--- src/rtl/vend_coin_sequencer.sv ---
// vend_coin_sequencer: queues raw coin-sensor pulses and feeds the single-coin vending core
// one coin per transaction, then runs the soda-dispense and nickel-eject handshakes.
module vend_coin_sequencer #(
    parameter int FIFO_DEPTH = 4,
    parameter int PTR_W      = 2
) (
    input  logic             i_clk,
    input  logic             reset_n,
    input  logic             i_coin_n,
    input  logic             i_coin_d,
    input  logic             i_coin_q,
    output logic             o_nickle,
    output logic             o_dime,
    output logic             o_quarter,
    input  logic             i_soda,
    input  logic [2:0]       i_change,
    output logic             o_vend_req,
    input  logic             i_vend_ack,
    output logic             o_eject,
    input  logic             i_eject_done,
    output logic [2:0]       o_return,
    output logic             o_busy,
    output logic [PTR_W:0]   o_fifo_cnt,
    output logic [7:0]       o_sales_cnt
);
    localparam int CW = PTR_W + 1;

    typedef enum logic [2:0] {IDLE, ISSUE, WAIT, VEND, EJECT} state_t;

    state_t           state_q, state_d;
    logic [1:0]       mem_q [FIFO_DEPTH];
    logic [1:0]       mem_d [FIFO_DEPTH];
    logic [PTR_W-1:0] wr_q, wr_d, rd_q, rd_d;
    logic [CW-1:0]    cnt_q, cnt_d, free, n_push;
    logic [2:0]       sens, ret_d, ret_q, coin_d, coin_q, change_d, change_q;
    logic [1:0]       head;
    logic [7:0]       sales_d, sales_q;
    logic             pop;

    // Free space is judged on start-of-cycle occupancy; a same-cycle pop frees nothing yet.
    always_comb begin
        sens   = {i_coin_q, i_coin_d, i_coin_n};
        free   = CW'(FIFO_DEPTH) - cnt_q;
        n_push = '0;
        wr_d   = wr_q;
        ret_d  = 3'b000;
        mem_d  = mem_q;
        for (int k = 0; k < 3; k++) begin
            if (sens[k]) begin
                if (n_push < free) begin
                    mem_d[wr_d] = 2'(k + 1);
                    wr_d        = wr_d + PTR_W'(1);
                    n_push      = n_push + CW'(1);
                end else begin
                    ret_d[k] = 1'b1;
                end
            end
        end
    end

    assign head  = mem_q[rd_q];
    assign cnt_d = cnt_q + n_push - CW'(pop);

    always_comb begin
        state_d  = state_q;
        rd_d     = rd_q;
        coin_d   = 3'b000;
        change_d = change_q;
        sales_d  = sales_q;
        pop      = 1'b0;
        case (state_q)
            IDLE: begin
                if (cnt_q != '0) begin
                    pop     = 1'b1;
                    rd_d    = rd_q + PTR_W'(1);
                    coin_d  = {head == 2'b11, head == 2'b10, head == 2'b01};
                    state_d = ISSUE;
                end
            end
            ISSUE: state_d = WAIT;
            WAIT: begin
                change_d = i_soda ? i_change : change_q;
                state_d  = i_soda ? VEND : IDLE;
            end
            VEND: begin
                if (i_vend_ack) begin
                    sales_d = sales_q + 8'd1;
                    state_d = (change_q != 3'd0) ? EJECT : IDLE;
                end
            end
            EJECT: begin
                if (i_eject_done) begin
                    change_d = change_q - 3'd1;
                    state_d  = (change_q == 3'd1) ? IDLE : EJECT;
                end
            end
            default: state_d = IDLE;
        endcase
    end

    always_ff @(posedge i_clk or negedge reset_n) begin
        if (!reset_n) begin
            state_q  <= IDLE;
            wr_q     <= '0;
            rd_q     <= '0;
            cnt_q    <= '0;
            ret_q    <= 3'b000;
            coin_q   <= 3'b000;
            change_q <= 3'd0;
            sales_q  <= 8'd0;
        end else begin
            state_q  <= state_d;
            wr_q     <= wr_d;
            rd_q     <= rd_d;
            cnt_q    <= cnt_d;
            ret_q    <= ret_d;
            coin_q   <= coin_d;
            change_q <= change_d;
            sales_q  <= sales_d;
        end
    end

    // Storage needs no reset: occupancy and pointers define which entries are valid.
    always_ff @(posedge i_clk) begin
        mem_q <= mem_d;
    end

    assign o_nickle    = coin_q[0];
    assign o_dime      = coin_q[1];
    assign o_quarter   = coin_q[2];
    assign o_return    = ret_q;
    assign o_vend_req  = state_q == VEND;
    assign o_eject     = state_q == EJECT;
    assign o_busy      = state_q != IDLE;
    assign o_fifo_cnt  = cnt_q;
    assign o_sales_cnt = sales_q;
endmodule

--- config.mk ---
export PLATFORM = asap7
export DESIGN_NAME = vend_coin_sequencer
export DESIGN_NICKNAME = d
export VERILOG_FILES = /design/src/rtl/vend_coin_sequencer.sv
export SDC_FILE = /design/constraint.sdc
export NUM_CORES = 1
export LEC_CHECK = 0
export BUFFER_PORTS_ARGS = -buffer_cell BUFx4_ASAP7_75t_R
export CORE_MARGIN = 1.2
export CORE_UTILIZATION = 45
export CORNER = WC
export DETAILED_ROUTE_END_ITERATION = 10
export PLACE_DENSITY = 0.74
export SLEW_MARGIN = 20
export SYNTH_ARGS = -nofsm -noshare
export SYNTH_HDL_FRONTEND = slang
export SYNTH_SLANG_ARGS = --single-unit
--- constraint.sdc ---
# times in ps, capacitances in fF
create_clock -name i_clk -period 1560 [get_ports i_clk]
set_clock_uncertainty 10 [all_clocks]
set_input_delay 312 -clock i_clk [delete_from_list [all_inputs] [get_ports i_clk]]
set_output_delay 312 -clock i_clk [all_outputs]
set_load 1 [all_outputs]
==> run metrics, run 1 <==
status finished clean; number of max-capacitance violations reported 0; post-synth cell types 36; CTS-repair resized insts 0; path depth of the worst reg2reg path 9; area of the die roughly 120 um^2; Tmin final 731 ps; critical path arrival 773 ps; post-CTS clock slew at the launch and capture registers of the worst setup and hold paths 54 ps; IR Drop Worst-Case VDD 809 uV; total inserted antenna cells 0; total number of clock tree sinks 35; deepest clock path buffer count 2; die boundary height 10.9 um; RePlAce Congestion 0.507; Internal Dissipation 85.2 uW; register share of total power 0.357; launching point of the worst reg2reg path o_fifo_cnt[2]; DRC violation count after routing 0; number of inserted filler cells in the final layout 404; dpl hpwl 416 um; setup repair after global routing missed its margin false; net switching power figure 53.9 uW; post-route standard cell area excluding fillers 38.1 um^2; Post-CTS Setup Bufs 0; clock root cell BUFx2; Power per Cell Area 3660 nW/um^2; number of vias in the routed layout 2261; final-stage net count 306; site row count 31; Cells on Worst Hold Path 1; dpl cell area 37.4 um^2; number of iterations in the first detailed-routing pass 3; Hold-fix buffers, CTS 0; destination of the worst register-to-register timing path o_fifo_cnt[2]; combinational share of power 0.554; number of design-rule violations left by the first detailed-router iteration 39; routed vias/inst between 6 and 7; critical path capture point type flop; number of buffers inserted during clock tree synthesis 5; number of global-route vias before repair 2127; sum of negative setup slack 0 ps; Worst Hold Path EP mem_q[1]; element type at the critical path start input port; Leak Pwr roughly 0.36 uW; CTS H-tree depth 2; switching power as a share of total power 0.387; pin count of the biggest net entering global routing 28; type of the worst setup path input port to flop; number of setup violations in the final report 0; Avg WL per Cell ~1.5 um; Antenna Nets Post-Route 0; count of port buffers added during placement 30; Total Routing Usage GR 0.0586; normalized max-slew margin 0.479; worst-path maximum fanout 9; number of instances in the synthesized netlist 247; worst endpoint required time 1603 ps; layout-stage area growth over the synthesis result 16.3%; final clock period utilization by the worst path 0.469; overall die width 10.9 um; initial standard-cell utilization of the core 0.461; timing-limited maximum frequency approximately 1400 MHz; start point of the worst hold path mem_q[1]; max-slew violation total from the final report 0; Clk Latency, worst-skew pair approximately 80 ps; global-route congestion overflow total 0; sequential cell area fraction in the yosys report 0.384; count of pins on the block boundary 31; Hold Crit Class flop to flop; post-synthesis instance area 32.7 um^2; Slew @ Worst Pin 167 ps; first-pass GRT wire length ~950 um; final hold violations 0; layout cell share with drive strength beyond 1 0.285; WL M4 30 um; routed length on M2 224 um; CTS tree done; Seq cells post-synth 35; share of total power in the clock network 0.089; count of warnings emitted by yosys 1; mean instance size in the synthesized netlist 0.133 um^2; length of routed M3 wiring 270 um; total wire length after detailed routing 544 um; standard cell core area 71.0 um^2; Worst R2R Setup Slack 950 ps
metrics by stage:
stage / util / hold WS, ps / total power [uW] / setup WS (ps) / std cells
global placement: 0.526 / 72.9 / 127 / 756 / 349
CTS: 0.537 / 72.3 / 140 / 834 / 357
finish: 0.537 / 73.2 / 139 / 829 / 357
floorplan: - / 68.6 / 116 / 775 / 273
detailed placement: 0.526 / 71.8 / 128 / 745 / 349
global route: 0.537 / 75.6 / 146 / 818 / 357
cells in the mapped netlist, drive strengths merged:
cell type	n	area share
OAI22	3	0.013
XNOR2	14	0.069
NAND3	1	0.0049
AOI211	1	0.0053
OAI21	4	0.014
AND4	1	0.0031
XOR2	2	0.0098
OA211	6	0.021
AO221	3	0.013
AO22	7	0.028
AOI21	12	0.043
MAJ	2	0.0080
AO21	20	0.053
BUF	16	0.043
OR3	8	0.021
NOR2	10	0.027
DFFASRHQN	27	0.31
AND2	11	0.029
TIEHI	1	0.0013
OR2	3	0.0080
INV	38	0.052
OA21	7	0.022
DFFHQN	8	0.071
AOI22	2	0.0089
OR5	2	0.0071
AO32	2	0.0071
OR4	4	0.012
NAND2	10	0.028
AND3	21	0.056
FA	1	0.0062
logic make-up (layout without fill, tap and decap cells):
family / after synthesis / after routing / share of synthesized area
AO/OA/AOI/OAI: 67 / 67 / 0.230
XOR/XNOR: 16 / 16 / 0.0788
adder cells (fa/ha/maj): 3 / 3 / 0.0142
buffers and inverters: 54 / 76 / 0.0944
flip-flops: 35 / 35 / 0.384
other: 1 / 27 / 0.00134
AND/OR/NAND/NOR: 71 / 71 / 0.198
area by class of cell:
type                            count  area, um^2  share of cell area
Inverter                           38        1.69              0.0444
Tap cell                           62        1.81              0.0475
Clock buffer                        6       0.539              0.0142
Multi-Input combinational cell    157        17.0               0.448
Sequential cell                    35        12.6               0.330
Timing Repair Buffer               30        3.06              0.0804
Clock inverter                      2       0.190             0.00498
Tie cell                           27        1.18              0.0310
placed cells by master (no fill, tap or decap), types with 2 or more instances in the layout:
| cell | count |
|---|---|
| NAND2x1 | 9 |
| AND2x2 | 11 |
| BUFx2 | 5 |
| AND3x1 | 21 |
| TIEHIx1 | 27 |
| MAJx2 | 2 |
| INVx1 | 37 |
| AO22x1 | 7 |
| OAI22x1 | 3 |
| AO32x1 | 2 |
| OR3x1 | 8 |
| DFFASRHQNx1 | 27 |
| NOR2x1 | 10 |
| DFFHQNx1 | 8 |
| BUFx4 | 30 |
| OR2x2 | 3 |
| XNOR2x2 | 13 |
| AOI22x1 | 2 |
| AO21x1 | 20 |
| OR4x1 | 4 |
| OR5x1 | 2 |
| OA21x2 | 7 |
| AO221x1 | 3 |
| XOR2x2 | 2 |
| OA211x2 | 6 |
| OAI21x1 | 4 |
| AOI21x1 | 12 |
power by group through the flow:
stage	Sequential (uW)	Clock (uW)	Combinational, uW
floorplan	43.9	0	71.9
global placement	50.4	0	76.9
detailed placement	50.6	0	77.5
CTS	49.9	12.7	77.6
global route	50.8	13.4	81.8
finish	49.8	12.5	77.2
flip-flops by register name, summed over array words and instances, names as in the netlist:
signal	count
change_q	3
coin_q	3
mem_q	8
o_fifo_cnt	3
o_return	3
o_sales_cnt	8
rd_q	2
state_q	3
wr_q	2
worst max path at each step:
stage                     startpoint       endpoint  slack, ps  depth (start not counted)
after global routing      state_q[1]        o_eject        818                          4
after floorplan             i_coin_n  o_fifo_cnt[2]        775                         10
after CTS                   i_coin_n  o_fifo_cnt[2]        834                         10
after detailed placement    i_coin_n  o_fifo_cnt[2]        745                         10
after global placement      i_coin_n  o_fifo_cnt[2]        756                         10
final                       i_coin_n  o_fifo_cnt[2]        829                         10
routing by layer:
metal  vias up  part of all wire  GRT usage
M7           -                 0          0
M6           0                 0          0
M5           0             0.033     0.0209
M4          17             0.055     0.0162
M3          91              0.50      0.114
M2        1261              0.41      0.135
M1         892                 -          -
critical path, cell delays in order:
cell and delay (ps):
BUFx4 39, INVx1 37, AO32x1 51, OR3x1 46, AO221x1 51, XOR2x2 47
OR2x2 40, FAx1 41, XNOR2x2 65, XNOR2x2 43
Note: power is estimated with default switching activity, not from simulation.
==> run 2: changes to the inputs <==
--- a/config.mk
+++ b/config.mk
@@ -5,12 +5,13 @@
 export SDC_FILE = /design/constraint.sdc
 export NUM_CORES = 1
 export LEC_CHECK = 0
+export ABC_AREA = 1
 export BUFFER_PORTS_ARGS = -buffer_cell BUFx4_ASAP7_75t_R
 export CORE_MARGIN = 1.2
 export CORE_UTILIZATION = 45
 export CORNER = WC
 export DETAILED_ROUTE_END_ITERATION = 10
-export PLACE_DENSITY = 0.74
+export PLACE_DENSITY = 0.77
 export SLEW_MARGIN = 20
 export SYNTH_ARGS = -nofsm -noshare
 export SYNTH_HDL_FRONTEND = slang
==> constraint.sdc (replaced) <==
# times in ps, capacitances in fF
create_clock -name i_clk -period 590 [get_ports i_clk]
set_clock_uncertainty 10 [all_clocks]
set_input_delay 118 -clock i_clk [delete_from_list [all_inputs] [get_ports i_clk]]
set_output_delay 118 -clock i_clk [all_outputs]
set_load 1 [all_outputs]
==> run 2 against run 1 <==
Effect of this change:
- register-to-register slack worse by 930 ps
- sequential power up 130%
- cell count rose by 6.4%
- flip-flop and latch count unchanged
- sequential share of layout area down 1.3 points
- highest routed layer unchanged
- total power grew to 2.9 times the previous value
- design area grew 4.1%
- global-route usage fell by 0.26 points
- die area down 1.7%
- critical path depth rose by 3
- wire length is 5.1% lower
==> run metrics, run 2 <==
Slew @ Worst Pin ~100 ps; number of design-rule violations left by the first detailed-router iteration 48; area leader, netlist DFFASRHQNx1; gate family responsible for the most delay along the worst path XOR/XNOR gates; layout cell share with drive strength beyond 1 0.322; dpl cell area 38.6 um^2; total wire length after detailed routing 516 um; initial standard-cell utilization of the core 0.473; post-CTS clock slew at the launch and capture registers of the worst setup and hold paths 52 ps; global-route congestion overflow total 0; count of port buffers added during placement 30; Leak Pwr 0.391 uW; Antenna Nets Post-Route 0; routed vias/inst 5.49; CP cell instances BUFx6f -> INVx2 -> NAND2x1 -> OAI21x1 -> NOR2x2 -> NOR2x2 -> INVx1 -> NOR2x1 -> OAI21x1 -> AO21x1 -> FAx1 -> XNOR2x2 -> XOR2x2; count of pins on the block boundary 31; Total Routing Usage GR 0.0559; post-synthesis instance area ~32 um^2; Place WS -18.7 ps; Power per Cell Area 10200 nW/um^2; standard cell with the maximum stage delay on the critical path DFFASRHQNx1; Synth top cells by count INVx1 (46), DFFASRHQNx1 (27), NOR2x1 (25), AO21x1 (22); Seq cells post-synth 35; CTS H-tree depth 2; async set-or-reset flop fraction in the synthesized netlist 0.771; DRC violation count after routing 0; total inserted antenna cells 0; number of max-capacitance violations reported 0; source of the critical timing path o_fifo_cnt[0]; area of the die 117 um^2; status finished clean; number of setup violations in the final report 0; Hold Crit Class input port to asynchronous set/reset pin; pin count of the biggest net entering global routing 28; first-pass GRT wire length roughly 880 um; power after layout 406 uW; launching point of the worst reg2reg path o_fifo_cnt[0]; Hold-fix buffers, CTS 0; sequential cell area fraction in the yosys report 0.392; deepest clock path buffer count 2; die boundary height 10.8 um; worst-case setup margin in the final layout around 24 ps; type of the worst setup path flop to flop; standard cell core area 67.8 um^2; final clock period utilization by the worst path 0.959; sum of negative setup slack 0 ps; worst endpoint required time roughly 640 ps; final core area utilization 0.585; flip-flop cell with the highest count after synthesis DFFASRHQNx1; critical path capture point type flop; worst-path maximum fanout 5; most used standard cell by instance count after synthesis INVx1; largest stage delay on the critical path 102 ps; Clk Latency, worst-skew pair 78 ps; dpl hpwl 431 um; CTS tree done; IR Drop Worst-Case VDD ~2600 uV; number of inserted filler cells in the final layout 369; overall die width 10.8 um; Bufs and invs on worst path 3; mean instance size in the synthesized netlist between 0.1 and 0.15 um^2; number of buffers inserted during clock tree synthesis 5; critical path arrival 612 ps; post-synth cell types 34; clock root cell BUFx2; number of vias in the routed layout 2087; leading cell type in the layout, fill and taps excluded INVx1; element type at the critical path start flop; top library cells by usage in the layout, fill and taps aside INVx1 (46), BUFx4 (30), DFFASRHQNx1 (27), TIEHIx1 (27), NOR2x1 (24); number of iterations in the first detailed-routing pass 3; number of instances in the synthesized netlist 243; layout-stage area growth over the synthesis result 23.7%; Avg WL per Cell roughly 1.4 um; RePlAce Congestion 0.576; timing-limited maximum frequency 1770 MHz; total number of clock tree sinks 35; site row count 30; final-stage net count roughly 330; Tmin final 566 ps; normalized max-slew margin 0.674; final hold violations 0; dominant cells by area after synthesis DFFASRHQNx1 (32%), XOR2x2 (9.5%), DFFHQNx1 (7.3%); post-route standard cell area excluding fillers 39.7 um^2; number of global-route vias before repair 2041; count of warnings emitted by yosys 1; max-slew violation total from the final report 0; share of the synthesized area in the top cell type 0.319
run 2: cell types whose count changed after synthesis, moves of 5 or more:
| cell | delta |
|---|---|
| OA211x2 | -6 |
| INVx2 | +6 |
| OA21x2 | -5 |
| AND3x1 | -12 |
| XOR2x2 | +17 |
| OAI21x1 | +8 |
| NAND2x1 | +10 |
| OR3x1 | -7 |
| INVx1 | +9 |
| XNOR2x2 | -12 |
| BUFx2 | -8 |
| NOR2x1 | +15 |
run 2: power by group:
part	internal (uW)	leakage (uW)	switching, uW
sequential	93.9	0.0887	18.6
combinational	135	0.294	130
clock	8.56	0.00790	18.9
total	238	0.391	168
run 2: final cells by class:
| cell class | instances | area (um^2) | area share |
|---|---|---|---|
| clock buffer | 5 | 0.365 | 0.00919 |
| sequential | 35 | 12.6 | 0.317 |
| tap | 60 | 1.75 | 0.0441 |
| clock inverter | 3 | 0.219 | 0.00551 |
| multi-input combinational | 149 | 16.6 | 0.418 |
| inverter | 53 | 2.43 | 0.0614 |
| timing repair buffer | 48 | 4.55 | 0.115 |
| tie | 27 | 1.18 | 0.0298 |
run 2: final timing paths:
path | end | slack (ps) | cells after the start
setup reg to reg | o_fifo_cnt[2] | 24 | 13
hold reg to reg | change_q[1] | 82 | 1
min in group i_clk | change_q[1] | 59 | 3
setup / recovery | o_fifo_cnt[2] | 24 | 13
max in group asynchronous | o_sales_cnt[2] | 497 | 1
hold / removal | wr_q[0] | 37 | 1
run 2: cell families (layout without fill, tap and decap cells):
logic type               after synthesis  count (layout)  share of synthesized area
AO/OA/AOI/OAI                         55              55                      0.185
XOR/XNOR                              20              20                      0.100
adder cells (fa/ha/maj)                1               1                    0.00637
buffers and inverters                 58             109                     0.0924
flip-flops                            35              35                      0.392
other                                  1              27                    0.00136
AND/OR/NAND/NOR                       73              73                      0.223
run 2: repair_timing:
action | 4_1_cts | 5_1_grt
setup buffers | 1 | 3
pin swaps | 0 | 3
gates resized for setup | 0 | 1
setup endpoints to repair | 1 | 1
gates cloned | 0 | 0
run 2: per-stage QoR:
step | hold slack, ps | std cells
finish | 36.8 | 380
global route | 33.1 | 380
CTS | 35.7 | 377
detailed placement | 83.8 | 368
global placement | 81.8 | 368
floorplan | 76.1 | 269
run 2: worst reg2reg max path, stage by stage (launching register included):
cell         delay [ps]
DFFASRHQNx1         102
BUFx6f               40
INVx2                15
NAND2x1              14
OAI21x1              27
NOR2x2               32
NOR2x2               29
INVx1                31
NOR2x1               25
OAI21x1              22
AO21x1               47
FAx1                 40
XNOR2x2              63
XOR2x2               48
run 2: per-layer routing:
metal	routed length (um)	track usage
M5	17	0.0203
M6	0	0
M2	213	0.124
M4	26	0.0156
M7	0	0
M3	258	0.112
==> run 3: changes to the inputs <==
--- a/config.mk
+++ b/config.mk
@@ -5,13 +5,12 @@
 export SDC_FILE = /design/constraint.sdc
 export NUM_CORES = 1
 export LEC_CHECK = 0
-export ABC_AREA = 1
 export BUFFER_PORTS_ARGS = -buffer_cell BUFx4_ASAP7_75t_R
 export CORE_MARGIN = 1.2
 export CORE_UTILIZATION = 45
 export CORNER = WC
 export DETAILED_ROUTE_END_ITERATION = 10
-export PLACE_DENSITY = 0.77
+export PLACE_DENSITY = 0.76
 export SLEW_MARGIN = 20
 export SYNTH_ARGS = -nofsm -noshare
 export SYNTH_HDL_FRONTEND = slang
==> run 3 against run 2 <==
Effect of this change:
- combinational power is 18% lower
- cell count shrank 3.4%
- total power decreased by 9.1%
- critical endpoint unchanged
- critical path type unchanged
- utilization decreased by 4.0 points
- critical path depth down 4
- fmax shrank 0.14%
- design area shrank 2.4%
- sequential power up 9%
- largest cell class unchanged
==> run metrics, run 3 (same netlist as run 1, synthesis figures left out) <==
normalized max-slew margin 0.554; status finished clean; standard cell with the maximum stage delay on the critical path DFFASRHQNx1; Total Routing Usage GR 0.0611; count of port buffers added during placement 30; sum of negative setup slack 0 ps; number of setup violations in the final report 0; layout cell share with drive strength beyond 1 0.311; worst endpoint required time 641 ps; CTS tree done; first-pass GRT wire length 977 um; number of vias in the routed layout around 2400; DRC violation count after routing 0; overall die width 10.9 um; IR Drop Worst-Case VDD 1900 uV; timing-limited maximum frequency 1770 MHz; number of inserted filler cells in the final layout 388; Avg WL per Cell 1.60 um; total inserted antenna cells 0; site row count 31; Post-CTS Setup Bufs 0; CP cell instances INVx3 -> AO32x1 -> OR3x1 -> AO221x1 -> XOR2x2 -> OR2x2 -> FAx1 -> XNOR2x2 -> XNOR2x2; number of buffers inserted during clock tree synthesis 5; Slew @ Worst Pin 143 ps; critical path capture point type flop; number of max-capacitance violations reported 0; type of the worst setup path flop to flop; final-stage net count 317; number of iterations in the first detailed-routing pass 3; number of design-rule violations left by the first detailed-router iteration 66; post-route standard cell area excluding fillers 38.7 um^2; dpl cell area 38.2 um^2; global-route congestion overflow total 0; setup repair after global routing missed its margin false; total wire length after detailed routing 587 um; total number of clock tree sinks 35; top library cells by usage in the layout, fill and taps aside INVx1 (36), BUFx4 (30), DFFASRHQNx1 (27), TIEHIx1 (27), AND3x1 (21); RePlAce Congestion 0.539; final hold violations 0; Most Frequent Cell on Critical Path XNOR2x2; largest stage delay on the critical path 134 ps; Power per Cell Area 9540 nW/um^2; element type at the critical path start flop; layout-stage area growth over the synthesis result 18.2%; number of global-route vias before repair between 2000 and 2500; leading cell type in the layout, fill and taps excluded INVx1; critical path arrival just over 600 ps; max-slew violation total from the final report 0; initial standard-cell utilization of the core 0.461; Tmin final 566 ps; CTS-repair resized insts 0; Hold Crit Class input port to asynchronous set/reset pin; clock root cell BUFx2; CTS H-tree depth 2; Bufs and invs on worst path 1; Hold-fix buffers, CTS 0; post-CTS clock slew at the launch and capture registers of the worst setup and hold paths 54 ps; count of pins on the block boundary 31; die boundary height 10.9 um; Leak Pwr roughly 0.36 uW; deepest clock path buffer count 2; pin count of the biggest net entering global routing 28; worst-path maximum fanout 5; dpl hpwl 442 um; gate family responsible for the most delay along the worst path XOR/XNOR gates; area of the die 119 um^2; Antenna Nets Post-Route 0; final clock period utilization by the worst path 0.960; standard cell core area 71.0 um^2; Clk Latency, worst-skew pair 80 ps; routed vias/inst 6.42
[run 3: per-stage QoR]
| step | hold WS [ps] | worst slack [ps] | utilization | std cells | power (uW) |
|---|---|---|---|---|---|
| after global placement | 71.5 | 9.42 | 0.538 | 360 | 341 |
| after global routing | 29.3 | 10.4 | 0.545 | 367 | 385 |
| after floorplan | 68.6 | 10.7 | - | 273 | 306 |
| final | 33.3 | 23.5 | 0.545 | 367 | 369 |
| after detailed placement | 71.6 | -2.97 | 0.538 | 360 | 344 |
| after CTS | 32.5 | 21.2 | 0.545 | 367 | 371 |
[run 3: worst register-to-register path, stage delays in order (launching register included)]
cell and delay (ps):
DFFASRHQNx1 134, INVx3 22, AO32x1 48, OR3x1 44
AO221x1 51, XOR2x2 47, OR2x2 41, FAx1 41
XNOR2x2 65, XNOR2x2 43
[run 3: where the power goes]
group	internal, uW	switching [uW]
Sequential	96.3	26.9
Clock	8.10	19.2
Combinational	120	98.3
[run 3: worst paths after layout]
check,startpoint,to,slack (ps),cells past startpoint
worst max-delay path,o_fifo_cnt[2],o_fifo_cnt[2],24,9
worst min-delay path,reset_n,o_sales_cnt[7],33,1
worst max register to register,o_fifo_cnt[2],o_fifo_cnt[2],24,9
worst min register to register,mem_q[1],mem_q[1],72,1
max in group asynchronous,reset_n,state_q[1],497,1
min in group i_clk,i_change[1],change_q[1],60,3
[run 3: cell type report]
cell class	count	area, um^2	area share
clock buffers	5	0.365	0.00942
flip-flops and latches	35	12.6	0.325
multi-input cells	157	17.0	0.440
clock inverters	2	0.160	0.00414
tie cells	27	1.18	0.0305
inverters	38	1.71	0.0441
well taps	62	1.81	0.0467
repair buffers	41	3.86	0.0998
[run 3: metal layers]
metal  global-route usage  part of all wire  vias to the layer above  wire length [um]
M5                 0.0202             0.027                        0                16
M4                 0.0182             0.068                       18                40
M2                  0.141              0.40                     1304               233
M6                      0                 0                        0                 0
M7                      0                 0                        -                 0
M3                  0.119              0.50                      119               296
M1                      -                 -                      914                 -
